File: src/rtl/group_event_arbiter.sv
// -----------------------------------------------------------------------------
// group_event_arbiter
//
// Round-robin arbiter for 16 pixel groups, arranged as a 4x4 grid. It grants
// one group at a time, moves each pixel event from that group into a
// valid/ready event channel, and takes the grant back when one of these
// happens:
//   - the group reports that its burst is finished, or
//   - the group stays silent for TIMEOUT_CYCLES grant cycles.
//
// Group i maps to req[i/4][i%4]. The same bit mapping is used for in_gnt_o and
// gnt_o, and bit i of grp_release belongs to group i.
//
// Ports
//   clk            sole clock, rising edge
//   rst            synchronous, active-high reset
//   req            [3:0][3:0] group requests
//   grp_release    [15:0] group i has finished its burst
//   in_gnt_o       [3:0][3:0] pixel grant from the granted group (nonzero = valid)
//   in_x_add       [1:0] pixel column inside the granted group
//   in_y_add       [1:0] pixel row inside the granted group
//   timestamp_in   [31:0] pixel event timestamp
//   polarity_in    pixel event polarity
//   gnt_o          [3:0][3:0] registered one-hot group grant
//   evt_valid      event available downstream
//   evt_ready      downstream accepts the event
//   evt_x, evt_y   [3:0] global pixel coordinates {group col/row, pixel addr}
//   evt_timestamp  [31:0] captured timestamp
//   evt_polarity   captured polarity
//   busy           arbiter is not idle
//   timeout_err    one-cycle pulse when a grant is revoked by the timeout
// -----------------------------------------------------------------------------
module group_event_arbiter #(
  parameter int unsigned TIMEOUT_CYCLES = 255
) (
  input  logic             clk,
  input  logic             rst,
  input  logic [3:0][3:0]  req,
  input  logic [15:0]      grp_release,
  input  logic [3:0][3:0]  in_gnt_o,
  input  logic [1:0]       in_x_add,
  input  logic [1:0]       in_y_add,
  input  logic [31:0]      timestamp_in,
  input  logic             polarity_in,
  output logic [3:0][3:0]  gnt_o,
  output logic             evt_valid,
  input  logic             evt_ready,
  output logic [3:0]       evt_x,
  output logic [3:0]       evt_y,
  output logic [31:0]      evt_timestamp,
  output logic             evt_polarity,
  output logic             busy,
  output logic             timeout_err
);

  typedef enum logic [1:0] {
    S_IDLE    = 2'd0,
    S_GRANT   = 2'd1,
    S_OUTPUT  = 2'd2,
    S_RELEASE = 2'd3
  } state_t;

  // Last counter value that is still a legal GRANT cycle. When the counter
  // holds this value and the group is still silent, this GRANT cycle is the
  // TIMEOUT_CYCLES-th one, so the grant is revoked.
  localparam logic [7:0] TIMEOUT_LAST = 8'(TIMEOUT_CYCLES - 1);

  state_t      state_q;
  state_t      state_d;
  logic [3:0]  ptr_q;        // round-robin search start
  logic [3:0]  owner_q;      // currently granted group
  logic [7:0]  silent_cnt_q; // GRANT cycles since entry or last capture
  logic        pend_q;       // sticky: owner asked to release

  logic [15:0] req_flat;
  logic        any_req;
  logic [3:0]  winner;
  logic        pixel_valid;
  logic        owner_release;
  logic        timeout_hit;
  logic        capture;
  logic        timeout_fire;

  assign req_flat      = req;
  assign any_req       = |req_flat;
  assign pixel_valid   = |in_gnt_o;
  assign owner_release = grp_release[owner_q];
  assign timeout_hit   = (silent_cnt_q == TIMEOUT_LAST);
  assign busy          = (state_q != S_IDLE);

  // Round-robin search. The loop runs backwards, from the farthest candidate
  // to ptr itself, so the last match written is the one closest to ptr.
  always_comb begin
    winner = ptr_q;
    for (int k = 15; k >= 0; k--) begin
      if (req_flat[ptr_q + 4'(k)]) begin
        winner = ptr_q + 4'(k);
      end
    end
  end

  // Next-state logic.
  // NOTE: every signal written here gets a default first. Without it, a path
  // that leaves a signal unassigned would infer a latch.
  always_comb begin
    state_d      = state_q;
    capture      = 1'b0;
    timeout_fire = 1'b0;
    unique case (state_q)
      S_IDLE: begin
        if (any_req) begin
          state_d = S_GRANT;
        end
      end
      S_GRANT: begin
        // A pixel capture wins over a same-cycle release. The release stays
        // pending and is acted on after the handshake.
        if (pixel_valid) begin
          state_d = S_OUTPUT;
          capture = 1'b1;
        end else if (pend_q || owner_release) begin
          state_d = S_RELEASE;
        end else if (timeout_hit) begin
          state_d      = S_RELEASE;
          timeout_fire = 1'b1;
        end
      end
      S_OUTPUT: begin
        if (evt_ready) begin
          state_d = (pend_q || owner_release) ? S_RELEASE : S_GRANT;
        end
      end
      S_RELEASE: begin
        state_d = S_IDLE;
      end
      default: begin
        state_d = S_IDLE;
      end
    endcase
  end

  // State register and the one-cycle timeout pulse.
  // NOTE: sequential state uses non-blocking assignments, so every flop here
  // samples the values from before the edge, whatever order the statements
  // are written in.
  always_ff @(posedge clk) begin
    if (rst) begin
      state_q     <= S_IDLE;
      timeout_err <= 1'b0;
    end else begin
      state_q     <= state_d;
      timeout_err <= timeout_fire;
    end
  end

  // Grant ownership, the registered one-hot grant, and the round-robin pointer.
  always_ff @(posedge clk) begin
    if (rst) begin
      ptr_q   <= 4'd0;
      owner_q <= 4'd0;
      gnt_o   <= '0;
    end else begin
      unique case (state_q)
        S_IDLE: begin
          if (any_req) begin
            owner_q <= winner;
            gnt_o   <= 16'(1) << winner;
          end
        end
        S_GRANT, S_OUTPUT: begin
          // The grant does not depend on req once it is issued. It falls only
          // when the FSM heads into RELEASE.
          if (state_d == S_RELEASE) begin
            gnt_o <= '0;
          end
        end
        S_RELEASE: begin
          ptr_q <= owner_q + 4'd1;
          gnt_o <= '0;
        end
        default: begin
          gnt_o <= '0;
        end
      endcase
    end
  end

  // Silent-cycle counter and the sticky release request.
  always_ff @(posedge clk) begin
    if (rst) begin
      silent_cnt_q <= 8'd0;
      pend_q       <= 1'b0;
    end else begin
      unique case (state_q)
        S_IDLE: begin
          silent_cnt_q <= 8'd0;
          pend_q       <= 1'b0;
        end
        S_GRANT: begin
          if (capture) begin
            silent_cnt_q <= 8'd0;
          end else if (!timeout_hit) begin
            silent_cnt_q <= silent_cnt_q + 8'd1;
          end
          if (owner_release) begin
            pend_q <= 1'b1;
          end
        end
        S_OUTPUT: begin
          // The counter is frozen while waiting for the handshake.
          if (owner_release) begin
            pend_q <= 1'b1;
          end
        end
        S_RELEASE: begin
          silent_cnt_q <= 8'd0;
          pend_q       <= 1'b0;
        end
        default: begin
          silent_cnt_q <= 8'd0;
          pend_q       <= 1'b0;
        end
      endcase
    end
  end

  // Event register. It is loaded only on a GRANT-state capture, so in_gnt_o
  // is ignored while an event is waiting.
  // NOTE: the event payload is reset together with evt_valid. A reset during
  // OUTPUT then discards the event and leaves no stale data on the outputs.
  always_ff @(posedge clk) begin
    if (rst) begin
      evt_valid     <= 1'b0;
      evt_x         <= 4'd0;
      evt_y         <= 4'd0;
      evt_timestamp <= 32'd0;
      evt_polarity  <= 1'b0;
    end else if (capture) begin
      evt_valid     <= 1'b1;
      evt_x         <= {owner_q[1:0], in_x_add};
      evt_y         <= {owner_q[3:2], in_y_add};
      evt_timestamp <= timestamp_in;
      evt_polarity  <= polarity_in;
    end else if (state_q == S_OUTPUT && evt_ready) begin
      evt_valid <= 1'b0;
    end
  end

endmodule

File: config.mk
export PLATFORM = asap7
export DESIGN_NAME = group_event_arbiter
export DESIGN_NICKNAME = d
export VERILOG_FILES = /design/src/rtl/group_event_arbiter.sv
export SDC_FILE = /design/constraint.sdc
export NUM_CORES = 1
export LEC_CHECK = 0
export BUFFER_PORTS_ARGS = -buffer_cell BUFx3_ASAP7_75t_R
export CELL_PAD_IN_SITES_DETAIL_PLACEMENT = 1
export CELL_PAD_IN_SITES_GLOBAL_PLACEMENT = 2
export CORE_MARGIN = 0.75
export CORE_UTILIZATION = 34
export CORNER = BC
export DETAILED_ROUTE_END_ITERATION = 10
export GPL_TIMING_DRIVEN = 0
export PLACE_DENSITY = 0.86
export SYNTH_ARGS = -nofsm -noshare
export SYNTH_HDL_FRONTEND = slang
export SYNTH_SLANG_ARGS = --single-unit
File: constraint.sdc
# times in ps, capacitances in fF
create_clock -name clk -period 440 [get_ports clk]
set_input_delay 22 -clock clk [delete_from_list [all_inputs] [get_ports clk]]
set_output_delay 22 -clock clk [all_outputs]
set_load 10 [all_outputs]
==> results of run 1 <==
## area by class of cell
cell class                 count  area [um2]
buffer                        39       3.106
clock buffer                  12       1.866
clock inverter                 4      0.5978
fill                        1673       134.7
inverter                     100       4.389
multi-input combinational    506       53.07
sequential                    78       22.74
tap                          114       3.324
timing repair buffer         195       16.34
## cell usage after synthesis
cell type | n | area (um2)
OA21x2 | 21 | 2.143
AO22x1 | 6 | 0.7873
AOI221x1 | 1 | 0.2041
OR4x1 | 14 | 1.429
XOR2x2 | 3 | 0.4811
OAI21x1 | 14 | 1.633
OR2x2 | 15 | 1.312
OA211x2 | 97 | 11.31
DFFHQNx1 | 78 | 22.74
NOR2x1 | 12 | 1.050
XNOR2x2 | 21 | 3.368
AND3x1 | 20 | 1.750
BUFx3 | 7 | 0.6124
AO211x2 | 1 | 0.2333
OR3x1 | 55 | 4.811
XNOR2x1 | 1 | 0.1750
AND5x1 | 1 | 0.1166
OAI22x1 | 4 | 0.5832
OA222x2 | 1 | 0.1750
NAND2x1 | 83 | 7.261
BUFx6f | 1 | 0.1458
AO221x1 | 1 | 0.1458
AO21x1 | 49 | 4.287
AND4x1 | 6 | 0.6124
AO32x1 | 14 | 1.633
BUFx4f | 2 | 0.2333
INVx2 | 1 | 0.05832
AND2x2 | 30 | 2.624
AOI21x1 | 16 | 1.866
NAND3x1 | 2 | 0.3208
BUFx2 | 29 | 2.114
OA22x2 | 1 | 0.1458
NOR3x1 | 2 | 0.3208
AO31x2 | 5 | 1.166
AO21x2 | 3 | 0.3062
OR5x1 | 7 | 0.8165
INVx1 | 99 | 4.330
## cell families after synthesis
kind of cell    count (synthesis)
simple gates                  247
buf+inv                       139
compound gates                234
xor+xnor                       25
flops                          78
## worst max-delay path, cell delays in order, from the launching register on
cell and delay, ps:
DFFHQNx1 45, BUFx3 26, INVx1 14, BUFx3 25
XNOR2x2 38, AO21x2 26, OA211x2 32, OA211x2 28
OR4x1 24, AO21x1 17, AO21x1 20, AOI21x1 30
OA211x2 28
## registers in the layout, indices dropped and copies added (netlist names)
register       cells
evt_timestamp     32
state_q            2
ptr_q              4
evt_polarity       1
pend_q             1
evt_y              4
evt_x              4
gnt_o             16
timeout_err        1
evt_valid          1
owner_q            4
silent_cnt_q       8
## metal layers
metal | routed length, um | vias to the layer above | share of wire
M3 | 1098 | 417 | 0.47
M5 | 112 | 0 | 0.048
M2 | 952 | 4042 | 0.41
M1 | - | 2970 | -
M4 | 181 | 123 | 0.077
M7 | 0 | - | 0
M6 | 0 | 0 | 0
## final timing paths
path,slack [ps],end,from
min,3,evt_timestamp[12],timestamp_in[12]
max reg2reg,75,owner_q[2],ptr_q[2]
max,75,owner_q[2],ptr_q[2]
min reg2reg,44,gnt_o[6],gnt_o[6]
## stage by stage
stage               hold WS [ps]    util  instance area, um2  instances  power (W)
finish                     2.732  0.4390               105.4       1048   0.001157
global route             -0.7385  0.4390               105.4       1048   0.001195
CTS                       0.7407  0.4366               104.9       1040   0.001160
detailed placement         40.95  0.4139               99.41        983  0.0009328
global placement           40.90  0.4139               99.41        983  0.0009312
floorplan                  26.30       -               83.31        723  0.0008182
## power groups by stage
stage / Clock (W) / Sequential, W / Combinational (W)
6_report: 0.000223 / 0.000336 / 0.000597
5_1_grt: 0.000236 / 0.000338 / 0.000620
4_1_cts: 0.000228 / 0.000336 / 0.000596
3_5_place_dp: 0 / 0.000347 / 0.000586
3_3_place_gp: 0 / 0.000346 / 0.000585
2_1_floorplan: 0 / 0.000345 / 0.000474
==> key figures, run 1 <==
Power and ir drop
  – Worst vdd ir: 4470 uV
  – LEAKAGE: 70.67 nW
  – Switching Fraction: 0.3964
  – PwrDens: 10970 mW/mm2
  – Int Pwr: 0.0006981 W
  – Clk network pwr share: 0.193
  – Sequential power share: 0.291
  – Combinational share of power: 0.516
  – Psw: 0.0004585 W

Timing
  – Slew headroom: 0.8227
  – Setup Skew: 2.546 ps
  – TNS Setup: 0 ps
  – Final Hold Fails: 0
  – Max frequency: 2740 MHz
  – Final Max Tran Viols: 0
  – RSZ-0062 raised after global routing: false
  – Post-route worst setup slack: 75.03 ps
  – Min cycle time layout: 365.0 ps
  – Final setup fails: 0
  – Slew @ Worst Pin: 56.75 ps
  – Final period utilization: 0.8295

CTS
  – Hold-fix buffers, CTS: 41
  – CTS HTree Levels: 3
  – Deepest clock path buffer count: 2
  – Post-CTS sizing: 0
  – Setup bufs post-CTS: 0
  – TritonCTS clock tree: done
  – TritonCTS Buffers: 9
  – Clock root cell: BUFx4
  – Worst skew pair latency: 48 ps
  – Clock transition at the registers of the reported paths: 21 ps
  – Clock Sinks: 78

Synth
  – Post-synthesis simple-gate area fraction: 0.2692
  – Mapped Nets: 811
  – XOR/XNOR Fraction of Synth Area: 0.04830
  – Combinational family with the most area after synthesis: compound AO/OA/AOI/OAI gates
  – Area of the mapped netlist: 83.31 um2
  – Avg Inst Size Synth: 0.1152 um2
  – Flip-flop and latch count after synthesis: 78
  – Adder-Cell Fraction of Synth Area: 0
  – Compound-Gate Fraction of Synth Area: 0.3196
  – Synth Instances: 723
  – Synth cell types: 37
  – Ys Warns: 1
  – Seq/Total Area, Yosys: 0.2730

Routing
  – Routed wire length: 2.345 mm
  – ANT nets after route: 0
  – DR vias: 7552
  – Router iterations before antenna repair: 4
  – Final routed DRC violation total: 0
  – Vias per cell: 7.206
  – 1st-iter DRT viols: 221
  – Wire per inst: 2.238 um

GRT
  – Largest net degree at the start of global routing: 15
  – First-pass GRT wire length: 3.605 mm
  – GRT M2 Usage: 0.2258
  – GRT M4 Usage: 0.02171
  – Global router's overall resource usage: 0.09468
  – M3 Usage GRT: 0.1851
  – Vias in the first global route: 7048
  – Top Usage Layer GRT: M2
  – GR Overflow Total: 0

Min path
  – Hold Crit Class: in2reg
  – Hold path cells: 3

Worst setup path
  – Reg2reg path depth: 12
  – Worst Setup Start Kind: flop
  – Critical Path Fanout Max: 10
  – Crit path kind: reg2reg
  – Worst EP required: 482 ps
  – Worst path arrival time: 407 ps
  – CP endpoint kind: flop

Floorplanning
  – Initial Utilization: 0.3469
  – Core area: 240.2 um2
  – Die H: 17.15 um
  – Die Wd: 17.15 um
  – Site Rows: 57
  – Die area: 294.2 um2
  – Num ports: 148

Cells and area
  – Final nets: 1017
  – Share of cells above drive strength 1: 0.4807
  – Antenna Diode Count: 0
  – Commonest non-fill, non-tap cell in the layout: BUFx3
  – Area Growth Syn to Fin: 26.57%
  – Most frequent cells in the layout: BUFx3 (153), INVx1 (99), OA211x2 (97), NAND2x1 (83), BUFx2 (79)

Run
  – # Max-Cap Violations: 0

Placement
  – Placed wire-length estimate: 1.844 mm
  – Port-buffer cells: 146
  – Placement Setup Slack: 72.18 ps
  – RePlAce Congestion: 0.5750

Outcome
  – Run status: finished clean
(Power assumes the default switching activity.)
==> inputs of run 2 (changes only) <==
clock period = 340 ps   (was 440 ps; I/O delays follow)
==> key figures, run 2 (synthesized netlist as in run 1, its figures left out) <==
Min path
  – Hold Crit Class: in2reg
  – Hold path cells: 4 (+1)

Placement
  – Placed wire-length estimate: 1.844 mm (unchanged)
  – Port-buffer cells: 146 (unchanged)
  – RePlAce Congestion: 0.5750 (unchanged)
  – Placement Cell Area: 99.41 um2 (unchanged)
  – Placed cell count: 983 (unchanged)

Floorplanning
  – Die Wd: 17.15 um (unchanged)
  – Num ports: 148 (unchanged)
  – Site Rows: 57 (unchanged)
  – Die H: 17.15 um (unchanged)
  – Initial Utilization: 0.3469 (unchanged)
  – Die area: 294.2 um2 (unchanged)
  – Core area: 240.2 um2 (unchanged)

Worst setup path
  – WP depth: 14 (+2)
  – Reg2reg path depth: 14 (+2)
  – CP endpoint kind: flop
  – Worst EP required: 380 ps (-102 ps)
  – CP top delay family: compound AO/OA/AOI/OAI gates
  – Cell at the slowest stage of the critical path: DFFHQNx2
  – Crit path kind: reg2reg
  – Critical Path Fanout Max: 5 (-5)
  – Buf/Inv on CP: 3 (unchanged)
  – Crit path cell chain: BUFx6f -> BUFx6f -> NAND2x1 -> OA211x2 -> OR3x1 -> OA211x2 -> OR3x1 -> OA211x2 -> OR4x1 -> AO21x1 -> AO21x1 -> AOI21x1 -> BUFx3 -> OA211x2
  – Worst path arrival time: 382 ps (-25 ps)
  – Worst Setup Start Kind: flop
  – CP dominant cell by count: OA211x2
  – Largest incremental delay on the critical path: 52 ps (+7 ps)

Routing
  – M2 wire length: 995 um (+4.5%)
  – M4 wire len: 184 um (+1.7%)
  – ANT nets after route: 0 (unchanged)
  – 1st-iter DRT viols: 188 (-15%)
  – Wire per inst: 2.249 um (+0.49%)
  – DR vias: 7854 (+4.0%)
  – Routed wire length: 2.478 mm (+5.7%)
  – Router iterations before antenna repair: 4 (unchanged)
  – Vias per cell: 7.127 (-1.1%)
  – Final routed DRC violation total: 0 (unchanged)
  – M3 wire len: 1.189 mm (+8.3%)

Power and ir drop
  – Psw: 0.0006097 W (+33%)
  – Sequential power share: 0.282 (-0.009)
  – Int Pwr: 0.0009334 W (+34%)
  – Clk network pwr share: 0.189 (-0.004)
  – LEAKAGE: 76.77 nW (+8.6%)
  – Switching Fraction: 0.3951 (-0.001271)
  – PwrDens: 13890 mW/mm2 (+27%)
  – Combinational share of power: 0.529 (+0.013)
  – Worst vdd ir: 4735 uV (+5.9%)

CTS
  – Clock transition at the registers of the reported paths: 24 ps (+3 ps)
  – TritonCTS Buffers: 9 (unchanged)
  – Worst skew pair latency: 48 ps (about the same)
  – Deepest clock path buffer count: 2 (unchanged)
  – Clock Sinks: 78 (unchanged)
  – Clock root cell: BUFx4
  – TritonCTS clock tree: done
  – CTS HTree Levels: 3 (unchanged)

GRT
  – Largest net degree at the start of global routing: 15 (unchanged)
  – Global router's overall resource usage: 0.1003 (+0.005607)
  – First-pass GRT wire length: 3.836 mm (+6.4%)
  – Vias in the first global route: 7498 (+6.4%)
  – GR Overflow Total: 0 (unchanged)

Timing
  – Final setup fails: 7 (+7)
  – Max frequency: 2925 MHz (+6.8%)
  – RSZ-0062 raised after global routing: true
  – Slew headroom: 0.8523 (+0.02966)
  – Min cycle time layout: 341.8 ps (-23.14 ps)
  – Slew @ Worst Pin: 47.26 ps (-9.492 ps)
  – Final Max Tran Viols: 0 (unchanged)
  – Post-route worst setup slack: -1.838 ps (-76.86 ps)
  – Final period utilization: 1.005 (+0.1759)
  – Final Hold Fails: 0 (unchanged)
  – Setup Skew: 2.818 ps (+0.2725 ps)

Run
  – # Max-Cap Violations: 0 (unchanged)

Cells and area
  – Most frequent cells in the layout: BUFx3 (170), BUFx2 (105), INVx1 (98), OA211x2 (97), NAND2x1 (80)
  – Post-Layout Cell Count: 1102 (+5.2%)
  – Post-route cell area: 111.1 um2 (+5.3%)
  – Antenna Diode Count: 0 (unchanged)
  – Top flop regs: evt_timestamp (32), gnt_o (16), silent_cnt_q (8)
  – Area Growth Syn to Fin: 33.32%
  – Share of cells above drive strength 1: 0.5223 (+0.04154)
  – Commonest non-fill, non-tap cell in the layout: BUFx3
  – Max reg flops: 32 (unchanged)
  – Top reg by flops: evt_timestamp
  – Final nets: 1071 (+5.3%)

Outcome
  – Run status: finished with violations
  – Failing checks: setup timing
## run 2: cell count changes in the layout (fill, tap and decap cells not counted), sizes merged
cell | before | now
BUF | 246 | 300
## run 2: power groups by stage
stage / registers (W) / clock network [W] / logic [W]
2_1_floorplan: 0.000446 / 0 / 0.000613
3_3_place_gp: 0.000448 / 0 / 0.000757
3_5_place_dp: 0.000449 / 0 / 0.000758
4_1_cts: 0.000436 / 0.000294 / 0.000807
5_1_grt: 0.000438 / 0.000306 / 0.000846
6_report: 0.000436 / 0.000291 / 0.000816
## run 2: path summary, 6_finish.rpt
path | startpoint | end | slack (ps)
worst max-delay path | ptr_q[1] | owner_q[2] | -2
worst min-delay path | timestamp_in[4] | evt_timestamp[4] | 8
worst max register to register | ptr_q[1] | owner_q[2] | -2
worst min register to register | gnt_o[11] | gnt_o[11] | 44
## run 2: layout make-up
type / count / area (um2)
timing repair buffer: 250 / 20.94
fill: 1702 / 129.1
buffer: 38 / 3.412
inverter: 100 / 4.403
multi-input combinational: 506 / 53.77
clock buffer: 12 / 1.866
tap: 114 / 3.324
sequential: 78 / 22.76
clock inverter: 4 / 0.5978
## run 2: through the flow
stage	TNS (ps)	worst slack [ps]	total power (W)	util	hold WS, ps
after detailed placement	-377.0	-27.82	0.001207	0.4139	35.95
after global routing	-121.4	-9.359	0.001590	0.4625	6.476
after CTS	-0.06889	-0.06889	0.001537	0.4597	1.247
after floorplan	0	0.3604	0.001059	-	21.30
final	-9.733	-1.838	0.001543	0.4625	7.673
after global placement	-363.0	-27.96	0.001205	0.4139	35.90
## run 2: layer usage
metal / share of wire / global-route usage / vias up
M1: - / - / 3078
M2: 0.40 / 0.2331 / 4225
M3: 0.48 / 0.2027 / 442
M4: 0.074 / 0.02211 / 109
M5: 0.044 / 0.02892 / 0
M6: 0 / 0 / 0
M7: 0 / 0 / -
## run 2: timing repair
action                     in CTS  in global routing
hold buffers                   79                  1
pin swaps                      14                  8
gates resized for setup        27                  7
hold endpoints to repair       42                  1
setup endpoints to repair      18                 17
cloned                          1                  0
setup buffers                  20                  3
## run 2: worst min-delay path, delay by kind of cell
family	cells	cell delay, ps
compound gates	1	21
buf+inv	3	34
==> inputs of run 3 (changes only) <==
ABC_AREA = 1   (was unset)
==> key figures, run 3 <==
Outcome
  – Run status: finished with violations
  – Failing checks: setup timing

Cells and area
  – Final nets: 1189 (+11%)
  – Layout fillers: 1881 (+11%)
  – Post-route cell area: 121.4 um2 (+9.3%)
  – Share of cells above drive strength 1: 0.4557 (-0.06657)
  – Area Growth Syn to Fin: 34.16%
  – Top reg by flops: evt_timestamp
  – Post-Layout Cell Count: 1226 (+11%)
  – Most frequent cells in the layout: BUFx3 (188), INVx1 (149), NAND2x1 (115), BUFx2 (101), DFFHQNx1 (77)
  – Max reg flops: 32 (unchanged)
  – Antenna Diode Count: 0 (unchanged)
  – Top flop regs: evt_timestamp (32), gnt_o (16), silent_cnt_q (8)
  – Commonest non-fill, non-tap cell in the layout: BUFx3

Placement
  – Placed wire-length estimate: 1.805 mm (-2.1%)
  – Port-buffer cells: 147 (+0.68%)
  – Placement Cell Area: 107.0 um2 (+7.7%)
  – RePlAce Congestion: 0.5660 (-1.6%)
  – Placed cell count: 1083 (+10%)

GRT
  – GRT M4 Usage: 0.01667 (-0.005439)
  – GRT M2 Usage: 0.2212 (-0.01199)
  – Largest net degree at the start of global routing: 16 (+1)
  – GR Overflow Total: 0 (unchanged)
  – Top Usage Layer GRT: M2
  – M3 Usage GRT: 0.1892 (-0.01349)
  – First-pass GRT wire length: 3.857 mm (+0.55%)
  – Global router's overall resource usage: 0.09311 (-0.007172)
  – Vias in the first global route: 7618 (+1.6%)

Power and ir drop
  – Sequential power share: 0.244 (-0.038)
  – Worst vdd ir: 7267 uV (+53%)
  – Int Pwr: 0.0009692 W (+3.8%)
  – Switching Fraction: 0.4599 (+0.06483)
  – LEAKAGE: 81.36 nW (+6.0%)
  – Psw: 0.0008255 W (+35%)
  – PwrDens: 14780 mW/mm2 (+6.4%)
  – Combinational share of power: 0.620 (+0.091)
  – Clk network pwr share: 0.136 (-0.053)

Timing
  – Slew headroom: 0.8425 (-0.009801)
  – Post-route worst setup slack: -22.02 ps (-20.18 ps)
  – Final period utilization: 1.065 (+0.05936)
  – RSZ-0062 raised after global routing: true
  – Final Hold Slack: 8.901 ps (+1.227 ps)
  – Max frequency: 2762 MHz (-5.6%)
  – Setup Skew: 3.179 ps (+0.3610 ps)
  – Min cycle time layout: 362.0 ps (+20.18 ps)
  – Final Hold Fails: 0 (unchanged)
  – Slew @ Worst Pin: 50.39 ps (+3.136 ps)
  – Final Max Tran Viols: 0 (unchanged)
  – Final setup fails: 19 (+12)

Routing
  – Wire per inst: 1.949 um (-13%)
  – DR vias: 7703 (-1.9%)
  – ANT nets after route: 0 (unchanged)
  – Final routed DRC violation total: 0 (unchanged)
  – Vias per cell: 6.283 (-12%)
  – 1st-iter DRT viols: 120 (-36%)
  – Routed wire length: 2.390 mm (-3.6%)
  – Router iterations before antenna repair: 4 (unchanged)

Synth
  – Flip-flop and latch count after synthesis: 78 (unchanged)
  – Seq/Total Area, Yosys: 0.2513 (-0.02168)
  – Cell with the most instances after synthesis: INVx1
  – Synth Instances: 816 (+13%)
  – Avg Inst Size Synth: 0.1109 um2 (-3.8%)
  – Ys Warns: 1 (unchanged)
  – Synth area leaders: DFFHQNx1 (25%), NAND2x1 (13%), AOI21x1 (8.6%)
  – Asr flop ratio synth: 0 (unchanged)
  – Synth cell types: 32 (-14%)
  – Commonest cells post-synth: INVx1 (150), NAND2x1 (130), DFFHQNx1 (78)
  – Area of the mapped netlist: 90.50 um2 (+8.6%)
  – Share of the synthesized area in the top cell type: 0.2513 (-0.02168)
  – Top_reg_cell synth: DFFHQNx1
  – Leading area contributor after synthesis: DFFHQNx1
  – Mapped Nets: 904 (+11%)

Worst setup path
  – CP endpoint kind: flop
  – Worst EP required: 378 ps (-2 ps)
  – Critical Path Fanout Max: 6 (+1)
  – Crit path kind: reg2reg
  – Worst path arrival time: 400 ps (+18 ps)
  – Worst Setup Start Kind: flop

Floorplanning
  – Site Rows: 60 (+5.3%)
  – Initial Utilization: 0.3425 (-0.004322)
  – Die H: 17.81 um (+3.9%)
  – Die area: 317.3 um2 (+7.9%)
  – Core area: 264.2 um2 (+10%)
  – Die Wd: 17.81 um (+3.9%)
  – Num ports: 148 (unchanged)

CTS
  – Clock transition at the registers of the reported paths: 21 ps (-3 ps)
  – Worst skew pair latency: 48 ps (about the same)
  – Clock root cell: BUFx4
  – TritonCTS clock tree: done
  – Clock Sinks: 78 (unchanged)
  – CTS HTree Levels: 3 (unchanged)
  – TritonCTS Buffers: 9 (unchanged)
  – Deepest clock path buffer count: 2 (unchanged)

Min path
  – Hold Crit Class: in2reg

Run
  – # Max-Cap Violations: 0 (unchanged)
-- run 3: cell types whose count changed after synthesis, moves of 9 or more --
cell | before | now
OA211x2 | 97 | 43
OAI21x1 | 14 | 57
XOR2x2 | 3 | 12
NOR2x1 | 12 | 48
NAND3x1 | 2 | 18
XNOR2x2 | 21 | 1
OR3x1 | 55 | 0
OR2x2 | 15 | 0
INVx1 | 99 | 150
OR4x1 | 14 | 4
AO32x1 | 14 | 0
AOI21x1 | 16 | 67
NAND2x1 | 83 | 130
OA21x2 | 21 | 35
-- run 3: metrics by stage --
stage	util	worst slack, ps	total power [W]	TNS (ps)
2_1_floorplan	-	-2.589	0.001284	-30.49
3_3_place_gp	0.4052	-38.85	0.001440	-647.8
3_5_place_dp	0.4052	-38.00	0.001445	-632.8
4_1_cts	0.4579	-20.37	0.001792	-325.8
5_1_grt	0.4595	-36.78	0.001860	-632.9
6_report	0.4595	-22.02	0.001795	-341.8
-- run 3: power by group through the flow --
stage               Clock, W  Sequential, W  Combinational (W)
floorplan                  0       0.000450           0.000835
finish              0.000244       0.000438            0.00111
global placement           0       0.000452           0.000989
global route        0.000257       0.000440            0.00116
CTS                 0.000246       0.000438            0.00111
detailed placement         0       0.000452           0.000992
-- run 3: logic make-up (layout without fill, tap and decap cells) --
group	Yosys count	after routing	share of synthesized area
flops	78	78	0.2513
buf+inv	200	490	0.1218
xor+xnor	14	14	0.02497
simple gates	271	271	0.2943
compound gates	253	253	0.3076
-- run 3: final timing paths --
kind                        to  cells after the start             start  slack (ps)
max reg2reg          gnt_o[12]                     21          ptr_q[0]         -22
max                  gnt_o[12]                     21          ptr_q[0]         -22
min          evt_timestamp[17]                      4  timestamp_in[17]           9
min reg2reg    silent_cnt_q[6]                      1   silent_cnt_q[6]          43
-- run 3: final cells by class --
cell class,count,area [um2],share of cell area
multi-input cells,538,57.93,0.4771
flip-flops and latches,78,22.76,0.1875
clock inverters,6,1.050,0.008647
repair buffers,275,23.77,0.1957
inverters,163,7.480,0.06161
plain buffers,36,3.776,0.03110
clock buffers,10,1.152,0.009487
well taps,120,3.499,0.02882
-- run 3: routing by layer --
metal | share of wire | wire (um)
M6 | 0 | 0
M4 | 0.059 | 142
M5 | 0.033 | 80
M3 | 0.49 | 1160
M2 | 0.42 | 1007
M7 | 0 | 0
-- run 3: worst max-delay path, cell delays in order, from the launching register on --
cell,delay [ps]
DFFHQNx2,48
BUFx3,17
INVx2,6
BUFx6f,16
BUFx12f,15
NAND2x2,12
NAND2x2,10
AND2x4,16
OA21x2,16
AO21x2,21
NAND2x1,12
AND2x4,18
OAI21x1,10
AOI21x1,10
OAI21x1,10
AOI21x1,11
OAI21x1,9
NAND2x1,13
XOR2x2,28
AOI21x1,25
NAND3x1,13
AOI21x1,9
-- run 3: what timing repair did --
item / CTS / global route
hold endpoints to repair: 46 / 0
setup buffers: 44 / 3
gates resized for setup: 36 / 7
hold buffers: 77 / 0
cloned: 5 / 0
endpoints found under the setup margin: 20 / 20
pin swaps: 68 / 41
